### src/rtl/vitals_pkg.sv
// Shared constants and state encoding for the vitals report frame transmitter.
package vitals_pkg;

  localparam logic [7:0] SOF_DEFAULT = 8'hA5;
  localparam logic [3:0] FRAME_LEN   = 4'd15;

  localparam logic [3:0] IDX_SOF  = 4'd0;
  localparam logic [3:0] IDX_SEQ  = 4'd1;
  localparam logic [3:0] IDX_CSUM = FRAME_LEN - 4'd1;

  typedef enum logic {IDLE, SEND} state_t;

endpackage

### src/rtl/report_byte_mux.sv
// Selects the frame byte for a given index from the frozen snapshot (checksum excluded).
module report_byte_mux
  import vitals_pkg::*;
#(
  parameter logic [7:0] SOF = SOF_DEFAULT
) (
  input  logic [3:0]  idx,
  input  logic [7:0]  seq,
  input  logic [15:0] steps,
  input  logic [31:0] distance,
  input  logic [7:0]  max_hr,
  input  logic [7:0]  avg_hr,
  input  logic [15:0] cal,
  input  logic [7:0]  time_el,
  input  logic [1:0]  hr_class,
  input  logic [1:0]  intensity,
  output logic [7:0]  byte_o
);

  always_comb begin
    byte_o = '0;
    case (idx)
      IDX_SOF: byte_o = SOF;
      IDX_SEQ: byte_o = seq;
      4'd2:    byte_o = steps[15:8];
      4'd3:    byte_o = steps[7:0];
      4'd4:    byte_o = distance[31:24];
      4'd5:    byte_o = distance[23:16];
      4'd6:    byte_o = distance[15:8];
      4'd7:    byte_o = distance[7:0];
      4'd8:    byte_o = max_hr;
      4'd9:    byte_o = avg_hr;
      4'd10:   byte_o = cal[15:8];
      4'd11:   byte_o = cal[7:0];
      4'd12:   byte_o = time_el;
      4'd13:   byte_o = {hr_class, intensity, 4'b0000};
      default: byte_o = '0;
    endcase
  end

endmodule

### src/rtl/vitals_report_tx.sv
// Snapshots step/classifier statistics on request and streams a 15-byte checksummed frame.
module vitals_report_tx
  import vitals_pkg::*;
#(
  parameter logic [7:0]  SOF    = SOF_DEFAULT,
  parameter int unsigned DROP_W = 8
) (
  input  logic              clk,
  input  logic              rst_n,
  input  logic              snap_req,
  input  logic [15:0]       total_steps,
  input  logic [31:0]       total_distance,
  input  logic [7:0]        max_heart_rate,
  input  logic [31:0]       average_heart_rate,
  input  logic [31:0]       total_calories,
  input  logic [7:0]        time_elapsed,
  input  logic [1:0]        hr_class,
  input  logic [1:0]        workout_intensity,
  output logic [7:0]        tx_data,
  output logic              tx_valid,
  input  logic              tx_ready,
  output logic              busy,
  output logic              frame_done,
  output logic [DROP_W-1:0] drop_cnt
);

  state_t state_q, state_d;
  logic [3:0]        idx_q, idx_d;
  logic [7:0]        csum_q, csum_d;
  logic [7:0]        seq_q, seq_d;
  logic [DROP_W-1:0] drop_cnt_q, drop_cnt_d;
  logic              frame_done_q, frame_done_d;

  logic [15:0] steps_q, steps_d;
  logic [31:0] dist_q, dist_d;
  logic [7:0]  max_hr_q, max_hr_d;
  logic [7:0]  avg_hr_q, avg_hr_d;
  logic [15:0] cal_q, cal_d;
  logic [7:0]  time_q, time_d;
  logic [1:0]  hr_class_q, hr_class_d;
  logic [1:0]  intensity_q, intensity_d;

  logic [7:0] mux_byte;
  logic       fire;

  report_byte_mux #(.SOF(SOF)) u_mux (
    .idx       (idx_q),
    .seq       (seq_q),
    .steps     (steps_q),
    .distance  (dist_q),
    .max_hr    (max_hr_q),
    .avg_hr    (avg_hr_q),
    .cal       (cal_q),
    .time_el   (time_q),
    .hr_class  (hr_class_q),
    .intensity (intensity_q),
    .byte_o    (mux_byte)
  );

  assign busy       = (state_q == SEND);
  assign tx_valid   = busy;
  assign frame_done = frame_done_q;
  assign drop_cnt   = drop_cnt_q;
  assign fire       = tx_valid && tx_ready;

  always_comb begin
    tx_data = '0;
    if (busy) tx_data = (idx_q == IDX_CSUM) ? (~csum_q + 8'd1) : mux_byte;
  end

  always_comb begin
    state_d      = state_q;
    idx_d        = idx_q;
    csum_d       = csum_q;
    seq_d        = seq_q;
    drop_cnt_d   = drop_cnt_q;
    frame_done_d = 1'b0;
    steps_d      = steps_q;
    dist_d       = dist_q;
    max_hr_d     = max_hr_q;
    avg_hr_d     = avg_hr_q;
    cal_d        = cal_q;
    time_d       = time_q;
    hr_class_d   = hr_class_q;
    intensity_d  = intensity_q;
    case (state_q)
      IDLE: begin
        if (snap_req) begin
          steps_d     = total_steps;
          dist_d      = total_distance;
          max_hr_d    = max_heart_rate;
          avg_hr_d    = (|average_heart_rate[31:8]) ? 8'hFF : average_heart_rate[7:0];
          cal_d       = (|total_calories[31:16]) ? 16'hFFFF : total_calories[15:0];
          time_d      = time_elapsed;
          hr_class_d  = hr_class;
          intensity_d = workout_intensity;
          idx_d       = IDX_SOF;
          csum_d      = '0;
          state_d     = SEND;
        end
      end
      SEND: begin
        // Requests during a frame, including its final handshake cycle, are only counted.
        if (snap_req && (drop_cnt_q != '1)) drop_cnt_d = drop_cnt_q + DROP_W'(1);
        if (fire) begin
          if ((idx_q != IDX_SOF) && (idx_q != IDX_CSUM)) csum_d = csum_q + mux_byte;
          if (idx_q == IDX_CSUM) begin
            state_d      = IDLE;
            idx_d        = IDX_SOF;
            seq_d        = seq_q + 8'd1;
            frame_done_d = 1'b1;
          end else begin
            idx_d = idx_q + 4'd1;
          end
        end
      end
      default: state_d = IDLE;
    endcase
  end

  always_ff @(posedge clk or negedge rst_n) begin
    if (!rst_n) begin
      state_q      <= IDLE;
      idx_q        <= '0;
      csum_q       <= '0;
      seq_q        <= '0;
      drop_cnt_q   <= '0;
      frame_done_q <= 1'b0;
      steps_q      <= '0;
      dist_q       <= '0;
      max_hr_q     <= '0;
      avg_hr_q     <= '0;
      cal_q        <= '0;
      time_q       <= '0;
      hr_class_q   <= '0;
      intensity_q  <= '0;
    end else begin
      state_q      <= state_d;
      idx_q        <= idx_d;
      csum_q       <= csum_d;
      seq_q        <= seq_d;
      drop_cnt_q   <= drop_cnt_d;
      frame_done_q <= frame_done_d;
      steps_q      <= steps_d;
      dist_q       <= dist_d;
      max_hr_q     <= max_hr_d;
      avg_hr_q     <= avg_hr_d;
      cal_q        <= cal_d;
      time_q       <= time_d;
      hr_class_q   <= hr_class_d;
      intensity_q  <= intensity_d;
    end
  end

endmodule
### config.mk
export PLATFORM = ihp-sg13g2
export DESIGN_NAME = vitals_report_tx
export DESIGN_NICKNAME = d
export VERILOG_FILES = /design/src/rtl/vitals_pkg.sv /design/src/rtl/report_byte_mux.sv /design/src/rtl/vitals_report_tx.sv
export SDC_FILE = /design/constraint.sdc
export NUM_CORES = 1
export LEC_CHECK = 0
export BUFFER_PORTS_ARGS = -buffer_cell sg13g2_buf_2
export CAP_MARGIN = 20
export CORE_ASPECT_RATIO = 0.8
export CORE_MARGIN = 20
export CORE_UTILIZATION = 55
export DETAILED_ROUTE_END_ITERATION = 16
export MAX_ROUTING_LAYER = Metal4
export PLACE_DENSITY = 0.91
export SLEW_MARGIN = 10
export SYNTH_ARGS = -nofsm -noshare
export SYNTH_HDL_FRONTEND = slang
export SYNTH_SLANG_ARGS = --single-unit
### constraint.sdc
create_clock -name clk -period 1.95 [get_ports clk]
set_input_delay 0.2925 -clock clk [delete_from_list [all_inputs] [get_ports clk]]
set_output_delay 0.2925 -clock clk [all_outputs]
set_load 0.01 [all_outputs]
==> results_dict.tcl, run 1 <==
set metrics [dict create \
    antenna_found_initial 0 \
    failed_checks "max-fanout violations, negative setup slack" \
    whs_ps 87.6 \
    final_cell_area_mm2 0.0161 \
    synth_area_mm2 0.0121 \
    die_width_um 206 \
    start_util_pct 56.8 \
    worstPathRequired_ps 2190 \
    drive_above_1_share_pct 31.1 \
    drt.antenna.violating_nets 0 \
    worstHoldPathCells 3 \
    vias_per_cell 6.90 \
    tightest_slew_ps 383 \
    path_clk_slew_ps 30 \
    cts-root-buf "buf_8" \
    tritoncts "built" \
    die_area_mm2 0.0355 \
    hpwl_mm 22.6 \
    routedWlPerCell_um 35.5 \
    syn_nets 805 \
    h-tree-depth 5 \
    postCtsHoldBufs 0 \
    drv_fanout 1 \
    cts_buffers 49 \
    die_h_um 172 \
    path_class "flip-flop to flip-flop" \
    ys_warn_count 1 \
    critPathMaxFanout 8 \
    fin_nets 1120 \
    p_sw_uw 4110 \
    cts_buffer_depth 3 \
    num_antenna_cells 0 \
    irDropWorstVdd_uv 16500 \
    power_frac_comb_pct 37.5 \
    clockPowerShare_pct 25.6 \
    drtIter0Drc 493 \
    crit_path_end_kind "flip-flop" \
    taps 0 \
    reg2reg_depth 15 \
    yosys-top-cells-area "dfrbpq_1, mux2_1, a22oi_1" \
    finalWirelength_mm 35.1 \
    clk_latency_ps 370 \
    overflow 0 \
    power_density_mw_per_mm2 844 \
    fillCellCount 713 \
    routabilityCongestion 0.795 \
    swShare_pct 30.3 \
    final.setup.worst_slack_ps -184 \
    core_mm2 0.0212 \
    port-buffer-count 154 \
    status "complete, but fails checks" \
    grt_max_degree 17 \
    drcViolationCount 0 \
    finalSetupViolCount 12 \
    pwr-share-seq_pct 36.9 \
    maxCapViolCount 0 \
    p_int_uw 9460 \
    vias 6818 \
    grt_usage_pct 16.8 \
    route.metal4.wl_mm 4.18 \
    area_delta_synth_final_pct 33.3 \
    rsz0062_at_grt "true" \
    synth_seq_cells 122 \
    fin_skew_ps 11.0 \
    firstDrtPassIters 5 \
    grt_pass1_vias 6537 \
    cts.sinks 122 \
    syn_inst 669 \
    place_area_mm2 0.0137 \
    fin_crit_sh_pct 109 \
    crit_arrival_ps 2370 \
    dr_wl_metal3_mm 15.2 \
    synth_cell_types 40 \
    cp-start-kind "flip-flop" \
    ioPinCount 155 \
    slew_headroom_pct 84.7 \
    drv_slew 0 \
    seq_area_frac_synth_pct 49.6 \
    min_path_type "primary input to flip-flop" \
    p_leak_uw 0.499 \
    postLayoutCoreUtil_pct 75.8 \
    avgSynthCellArea_um2 18.0 \
    hold_viol 0 \
    min_period_ps 2130 \
    drt-metal2-wl_mm 15.7 \
    clock.fmax_mhz 469 \
    synth_area_leader_cell "dfrbpq_1" \
    grt_first_pass_wirelength_mm 47.6 \
    yosysTopAreaCellShare_pct 49.6 \
    synth-main-ff-cell "dfrbpq_1" \
    row_count 34 \
]
[state kept, by name, summed over array words and instances, names as in the netlist, 2 cells and up]
name,cells
hr_class_q,2
seq_q,8
steps_q,16
dist_q,32
time_q,8
max_hr_q,8
drop_cnt,8
cal_q,16
idx_q,4
avg_hr_q,8
intensity_q,2
csum_q,8
[layer usage]
metal   vias to the layer above  share of wire, %  GRT usage (%)
Metal1                     3074                 -              -
Metal5                        -                 0              -
Metal3                      629                43           19.2
Metal4                        0                12           1.27
Metal2                     3115                45           29.1
[cell usage in the layout, fill, tap and decap left out, types with 4 or more instances in the layout]
cell,netlist,routed
a21o_1,4,4
a21oi_1,31,20
a21oi_2,3,14
a221oi_1,12,12
a22oi_1,50,50
and2_1,14,14
and3_1,7,7
buf_1,27,107
buf_16,4,18
buf_2,3,179
buf_4,5,6
buf_8,7,49
dfrbpq_1,122,117
dfrbpq_2,0,5
inv_1,63,69
mux2_1,82,82
nand2_1,30,26
nand2_2,1,5
nand2b_1,17,15
nand3_1,27,27
nand3b_1,8,8
nor2_1,35,29
nor2_2,2,8
nor2b_1,15,9
nor2b_2,4,10
nor3_1,7,6
nor4_1,12,10
o21ai_1,35,35
or3_1,4,4
xnor2_1,15,15
xor2_1,7,7
[stage by stage]
| stage | setup WS, ps | cells | total power [uW] | setup TNS [ps] |
|---|---|---|---|---|
| 2_1_floorplan | 152 | 669 | 7640 | 0 |
| 3_3_place_gp | -2.37 | 885 | 8560 | -2.37 |
| 3_5_place_dp | -53.6 | 885 | 8700 | -161 |
| 4_1_cts | -1.42 | 969 | 12600 | -1.57 |
| 5_1_grt | -282 | 988 | 14000 | -2360 |
| 6_report | -184 | 988 | 13600 | -1190 |
[area by class of cell]
| type | count | area [um2] | share of cell area, % |
|---|---|---|---|
| Multi-Input combinational cell | 434 | 5230 | 32.5 |
| Sequential cell | 122 | 5990 | 37.2 |
| Clock inverter | 6 | 32.7 | 0.203 |
| Inverter | 67 | 379 | 2.36 |
| Clock buffer | 49 | 1500 | 9.35 |
| Timing Repair Buffer | 310 | 2960 | 18.4 |
[synthesized netlist by cell type, drive strengths merged (12+ instances only)]
library cell and n:
a21oi 34, a221oi 12, a22oi 50, and2 14, buf 46, dfrbpq 122, inv 67, mux2 82
nand2 31, nand2b 17, nand3 27, nor2 37, nor2b 19, nor4 13, o21ai 35, xnor2 15
[worst max-delay path, stage by stage, from the launching register on]
cell      delay (ps)
dfrbpq_2         210
buf_8            110
buf_2            100
inv_4             50
a22oi_1          130
o21ai_1           90
a221oi_1         260
nand2_1          150
buf_1            120
and3_1           100
a21oi_2          120
nand3_1          120
buf_2            120
mux2_1           140
nor4_2           120
a21oi_1           50
[power by group through the flow]
stage               Sequential [uW]  Clock, uW  Combinational (uW)
floorplan                      4770          0                2870
finish                         5010       3470                5090
detailed placement             4960          0                3740
global route                   5070       3590                5360
global placement               4950          0                3610
CTS                            4970       3420                4190
[final timing paths]
path                                          from           to  slack, ps
worst max-delay path                      idx_q[2]    csum_q[6]       -180
worst min-delay path            total_calories[11]    cal_q[11]         90
worst max register to register            idx_q[2]    csum_q[6]       -180
worst min register to register            seq_q[4]     seq_q[4]        290
max in group asynchronous                    rst_n  drop_cnt[7]       1140
min in group asynchronous                    rst_n   frame_done        190
[timing repair]
| item | 4_1_cts | 5_1_grt |
|---|---|---|
| setup buffers | 33 | 29 |
| endpoints found under the setup margin | 11 | 16 |
| resized for setup | 33 | 60 |
| cloned | 0 | 0 |
| pin swaps | 27 | 38 |
[cell families (layout without fill, tap and decap cells)]
family | Yosys count | count (layout) | share of synthesized area [%]
XOR/XNOR | 22 | 22 | 2.65
multiplexers | 83 | 83 | 12.7
buffers and inverters | 113 | 432 | 8.44
AO/OA/AOI/OAI | 135 | 135 | 11.7
flip-flops | 122 | 122 | 49.6
AND/OR/NAND/NOR | 194 | 194 | 15.0
(Power assumes the default switching activity.)
==> run 2: changes to the inputs <==
--- a/config.mk
+++ b/config.mk
@@ -11,8 +11,10 @@
 export CORE_MARGIN = 20
 export CORE_UTILIZATION = 55
 export DETAILED_ROUTE_END_ITERATION = 16
+export GPL_TIMING_DRIVEN = 0
 export MAX_ROUTING_LAYER = Metal4
 export PLACE_DENSITY = 0.91
+export SKIP_LAST_GASP = 1
 export SLEW_MARGIN = 10
 export SYNTH_ARGS = -nofsm -noshare
 export SYNTH_HDL_FRONTEND = slang
==> results_dict.tcl, run 2 (synthesis gave the netlist of run 1 again) <==
set metrics [dict create \
    maxCapViolCount 0 \
    grt_first_pass_wirelength_mm 60.8 \
    tightest_slew_ps 598 \
    swShare_pct 33.1 \
    finalSetupViolCount 18 \
    min_period_ps 2590 \
    fin_crit_sh_pct 133 \
    failed_checks "max-fanout violations, negative setup slack" \
    routedWlPerCell_um 45.4 \
    layout.cells.non_filler 1031 \
    die_h_um 172 \
    grt_usage_pct 22.2 \
    crit_arrival_ps 2820 \
    final.setup.worst_slack_ps -640 \
    cts_buffer_depth 3 \
    final_cell_mix "buf_2, buf_1, dfrbpq_1" \
    worstReg2RegStart "idx_q[3]" \
    final_common_cell "buf_2" \
    fin_skew_ps 8.69 \
    hpwl_mm 23.7 \
    num_antenna_cells 0 \
    row_count 34 \
    top_regs "dist_q: 32 flops, cal_q: 16 flops, steps_q: 16 flops" \
    cts.sinks 122 \
    die_area_mm2 0.0355 \
    placed_cells 873 \
    reg2reg_depth 16 \
    drcViolationCount 0 \
    taps 0 \
    path_clk_slew_ps 30 \
    power_density_mw_per_mm2 901 \
    hold-path-endpoint "cal_q[8]" \
    finalWirelength_mm 46.8 \
    cts_buffers 49 \
    firstDrtPassIters 12 \
    vias_per_cell 7.78 \
    clk_latency_ps 380 \
    largest-register "dist_q" \
    core_mm2 0.0212 \
    hp-start "total_calories[8]" \
    rsz0062_at_grt "true" \
    p_leak_uw 0.467 \
    drv_fanout 1 \
    irDropWorstVdd_uv 15200 \
    grt_pass1_vias 7402 \
    port-buffer-count 154 \
    worstPathRequired_ps 2180 \
    grt_max_degree 17 \
    p_int_uw 10300 \
    rrSetupSlack_ps -640 \
    die_width_um 206 \
    pwr-share-seq_pct 32.3 \
    power_frac_comb_pct 44.7 \
    drt.antenna.violating_nets 0 \
    tritoncts "built" \
    worstReg2RegEnd "csum_q[7]" \
    worstHoldPathCells 3 \
    ff_latch_area_mm2 0.00598 \
    fin_nets 1163 \
    antenna_found_initial 0 \
    p_sw_uw 5110 \
    path_class "flip-flop to flip-flop" \
    start_util_pct 56.8 \
    critPathMaxFanout 7 \
    hold_viol 0 \
    clockPowerShare_pct 23.0 \
    drv_slew 0 \
    whs_ps 82.4 \
    slew_headroom_pct 76.1 \
    area_delta_synth_final_pct 42.1 \
    multi_input_area_mm2 0.00526 \
    ioPinCount 155 \
    largest_reg_flops 32 \
    postCtsHoldBufs 0 \
    clock.fmax_mhz 386 \
    vias 8026 \
    cp-start-kind "flip-flop" \
    cts-root-buf "buf_8" \
    drive_above_1_share_pct 32.5 \
    fillCellCount 618 \
    routabilityCongestion 0.795 \
    h-tree-depth 5 \
    min_path_type "primary input to flip-flop" \
    status "complete, but fails checks" \
    drtIter0Drc 1214 \
    crit_path_end_kind "flip-flop" \
    overflow 0 \
]
## run 2: layer usage
metal | wire (um) | part of all wire, % | vias up | global-route usage (%)
Metal3 | 19900 | 42 | 1141 | 24.2
Metal4 | 8730 | 19 | 0 | 4.69
Metal2 | 18200 | 39 | 3711 | 37.0
Metal1 | - | - | 3174 | -
Metal5 | 0 | 0 | - | -
## run 2: power groups by stage
stage / logic (uW) / clock network, uW / registers, uW
after floorplan: 2870 / 0 / 4770
after global placement: 3770 / 0 / 4860
after detailed placement: 3990 / 0 / 4870
after CTS: 5430 / 3430 / 4880
after global routing: 7020 / 3650 / 5010
final: 6900 / 3560 / 4980
## run 2: area by class of cell
cell class,instances,share of cell area (%)
timing repair buffer,310,18.8
clock buffer,49,8.77
clock inverter,6,0.190
multi-input combinational,434,30.7
buffer,43,4.43
inverter,67,2.21
sequential,122,34.9
## run 2: how the worst max path moves through the flow
| stage | startpoint | to | slack (ps) | depth (start not counted) |
|---|---|---|---|---|
| after floorplan | idx_q[1] | csum_q[6] | 150 | 14 |
| after global placement | idx_q[1] | csum_q[7] | -110 | 14 |
| after detailed placement | idx_q[3] | csum_q[7] | -640 | 16 |
| after CTS | idx_q[3] | csum_q[7] | -180 | 15 |
| after global routing | idx_q[3] | csum_q[7] | -720 | 16 |
| final | idx_q[3] | csum_q[7] | -640 | 16 |
## run 2: worst max-delay path: stages, from the launching register on
cell,delay (ps)
dfrbpq_2,190
buf_8,80
buf_16,70
buf_16,70
nor2b_2,200
buf_8,140
a22oi_1,110
a221oi_1,260
a21oi_1,70
o21ai_1,180
buf_2,180
buf_1,190
nand3b_1,130
o21ai_1,90
or3_1,180
a221oi_1,160
o21ai_1,130
## run 2: repair_timing
| item | CTS | global route |
|---|---|---|
| setup buffers | 85 | 42 |
| endpoints found under the setup margin | 26 | 49 |
| resized for setup | 100 | 40 |
| pin swaps | 52 | 43 |
## run 2: through the flow
step	util [%]	total power (uW)	setup WS [ps]	TNS [ps]	area, um2
4_1_cts	78.8	13700	-177	-1200	16700
3_5_place_dp	65.1	8860	-639	-8540	13800
5_1_grt	80.8	15700	-715	-7130	17100
2_1_floorplan	-	7640	152	0	12100
6_report	80.8	15400	-640	-6370	17100
3_3_place_gp	63.4	8630	-113	-6310	13500
==> run 3: changes to the inputs <==
--- a/config.mk
+++ b/config.mk
@@ -5,6 +5,7 @@
 export SDC_FILE = /design/constraint.sdc
 export NUM_CORES = 1
 export LEC_CHECK = 0
+export ABC_AREA = 1
 export BUFFER_PORTS_ARGS = -buffer_cell sg13g2_buf_2
 export CAP_MARGIN = 20
 export CORE_ASPECT_RATIO = 0.8
@@ -13,7 +14,8 @@
 export DETAILED_ROUTE_END_ITERATION = 16
 export GPL_TIMING_DRIVEN = 0
 export MAX_ROUTING_LAYER = Metal4
-export PLACE_DENSITY = 0.91
+export PLACE_DENSITY = 0.92
+export SETUP_SLACK_MARGIN = 0.1
 export SKIP_LAST_GASP = 1
 export SLEW_MARGIN = 10
 export SYNTH_ARGS = -nofsm -noshare
==> results_dict.tcl, run 3 <==
set metrics [dict create \
    status "complete, but fails checks" \
    failed_checks "max-fanout violations, negative setup slack" \
    synth_cell_types 29 \
    avgSynthCellArea_um2 17.3 \
    yosys-top-cells-area "dfrbpq_1, mux2_1, nand2_1" \
    reg2reg_depth 23 \
    path_cells "buf_16 > nor2_2 > nand2_2 > inv_4 > nand2_1 > nand4_1 > nor2_2 > nand2_2 > nand2_2 > nand2_2 > nand2_2 > nand2_2 > nand2_2 > nand2_2 > nand2_2 > nand2_2 > nand2_2 > nand2_2 > nand2_2 > nand2_2 > nand2_2 > nand3_1 > nand2_2" \
    cts_buffer_depth 3 \
    max_stage_delay_ps 260 \
    start_util_pct 56.3 \
    fin_skew_ps 14.3 \
    postCtsHoldBufs 0 \
    port-buffer-count 154 \
    area_delta_synth_final_pct 38.0 \
    die_area_mm2 0.0334 \
    maxCapViolCount 0 \
    grt_max_degree 17 \
    slew_headroom_pct 84.7 \
    layout.cells.non_filler 981 \
    drt.antenna.violating_nets 0 \
    cts_buffers 49 \
    largest-register "dist_q" \
    tritoncts "built" \
    synth-main-ff-cell "dfrbpq_1" \
    final.setup.worst_slack_ps -105 \
    grt_pass1_vias 6632 \
    swShare_pct 29.3 \
    p_int_uw 8760 \
    finalSetupViolCount 13 \
    synth_seq_cells 122 \
    crit_slowest_cell "nand4_1" \
    path_class "flip-flop to flip-flop" \
    pwr-share-seq_pct 40.3 \
    num_antenna_cells 0 \
    cts.sinks 122 \
    grt_usage_pct 19.1 \
    crit_path_end_kind "flip-flop" \
    finalWirelength_mm 36.2 \
    irDropWorstVdd_uv 8130 \
    fin_nets 1113 \
    routabilityCongestion 0.786 \
    largest_reg_flops 32 \
    row_count 33 \
    drv_fanout 1 \
    firstDrtPassIters 5 \
    ioPinCount 155 \
    taps 0 \
    core_mm2 0.0198 \
    placed_cells 835 \
    vias_per_cell 6.97 \
    top_regs "dist_q: 32 flops, cal_q: 16 flops, steps_q: 16 flops" \
    crit_top_cell "nand2_2" \
    rsz0062_at_grt "true" \
    synth_area_mm2 0.0112 \
    drv_slew 0 \
    seq_area_frac_synth_pct 53.5 \
    drive_above_1_share_pct 35.0 \
    grt_first_pass_wirelength_mm 50.8 \
    h-tree-depth 5 \
    syn_nets 780 \
    final_cell_mix "buf_2, buf_1, dfrbpq_1" \
    ys_warn_count 1 \
    tightest_slew_ps 384 \
    drtIter0Drc 707 \
    crit_arrival_ps 2300 \
    p_leak_uw 0.442 \
    drcViolationCount 0 \
    vias 6842 \
    yosysTopAreaCellShare_pct 53.5 \
    hpwl_mm 21.8 \
    critPathMaxFanout 6 \
    power_frac_comb_pct 31.7 \
    hold_viol 0 \
    power_uw 12400 \
    fin_crit_sh_pct 105 \
    overflow 0 \
    synth_area_leader_cell "dfrbpq_1" \
    p_sw_uw 3630 \
    setup_tns_ps -792 \
    clock.fmax_mhz 487 \
    cp-start-kind "flip-flop" \
    min_path_type "primary input to flip-flop" \
    final_common_cell "buf_2" \
    die_width_um 199 \
    synthTopCellsByCount "dfrbpq_1, nand2_1, mux2_1" \
    clk_latency_ps 380 \
    antenna_found_initial 0 \
    routedWlPerCell_um 36.9 \
    power_density_mw_per_mm2 804 \
    clockPowerShare_pct 28.0 \
    path_clk_slew_ps 20 \
    die_h_um 167 \
    worstPathRequired_ps 2190 \
    syn_inst 644 \
    worstHoldPathCells 3 \
    min_period_ps 2060 \
    cts-root-buf "buf_8" \
    yosysMostFrequentCell "dfrbpq_1" \
]
-- run 3: changes by cell type in the layout (fill, tap and decap cells not counted), sizes merged, moves of 7 or more --
cell,change
a21oi,+14
a22oi,-43
and2,-12
and3,-7
buf,-49
mux2,-17
nand2,+78
nand2b,-17
nand3b,-7
nand4,+9
nor2,+17
nor3,+20
o21ai,-10
-- run 3: layer usage --
metal   vias up  GRT usage, %  wire [um]
Metal1     2931             -          -
Metal2     3238          32.6      15900
Metal3      673          21.5      15700
Metal4        0          2.59       4600
Metal5        -             -          0
-- run 3: layout make-up --
class,count,area [um2]
Clock inverter,6,32.7
Buffer,22,247
Timing Repair Buffer,282,2410
Sequential cell,122,5990
Multi-Input combinational cell,431,4780
Clock buffer,49,1500
Inverter,69,446
Fill cell,661,4410
-- run 3: worst max-delay path, delay by kind of cell (launching register included) --
| family | cells | cell delay, ps |
|---|---|---|
| buffers and inverters | 2 | 140 |
| flip-flops | 1 | 200 |
| AND/OR/NAND/NOR | 21 | 1570 |
-- run 3: cell families (layout without fill, tap and decap cells) --
family | Yosys count | count (layout) | synth area share (%)
mux | 65 | 65 | 10.6
flops | 122 | 122 | 53.5
simple gates | 261 | 261 | 20.3
compound gates | 88 | 88 | 7.62
xor+xnor | 17 | 17 | 2.21
buf+inv | 91 | 428 | 5.75
-- run 3: path summary, 6_finish.rpt --
check / from / endpoint / slack [ps]
max reg2reg: idx_q[1] / csum_q[7] / -110
max in group asynchronous: rst_n / cal_q[5] / 980
max: idx_q[1] / csum_q[7] / -110
min in group asynchronous: rst_n / steps_q[9] / 510
min reg2reg: drop_cnt[5] / drop_cnt[5] / 280
min: total_distance[2] / dist_q[2] / 90
-- run 3: metrics by stage --
step	utilization, %	instance area, um2	setup slack (ps)	hold slack, ps
3_3_place_gp	63.4	12600	-87.7	266
4_1_cts	75.9	15100	10.6	80.2
3_5_place_dp	64.8	12800	-181	273
2_1_floorplan	-	11200	300	256
5_1_grt	77.8	15400	-201	68.4
6_report	77.8	15400	-105	90.8
-- run 3: power groups by stage --
stage / combinational (uW) / clock (uW) / sequential (uW)
global route: 4170 / 3570 / 5050
global placement: 2550 / 0 / 4920
CTS: 3280 / 3420 / 4940
detailed placement: 2680 / 0 / 4920
finish: 3930 / 3470 / 5000
floorplan: 1860 / 0 / 4790
-- run 3: timing repair --
action,in CTS,in global routing
gates cloned,0,0
endpoints found under the hold margin,0,0
resized for setup,51,40
endpoints found under the setup margin,14,17
setup buffers,64,27
pin swaps,31,37
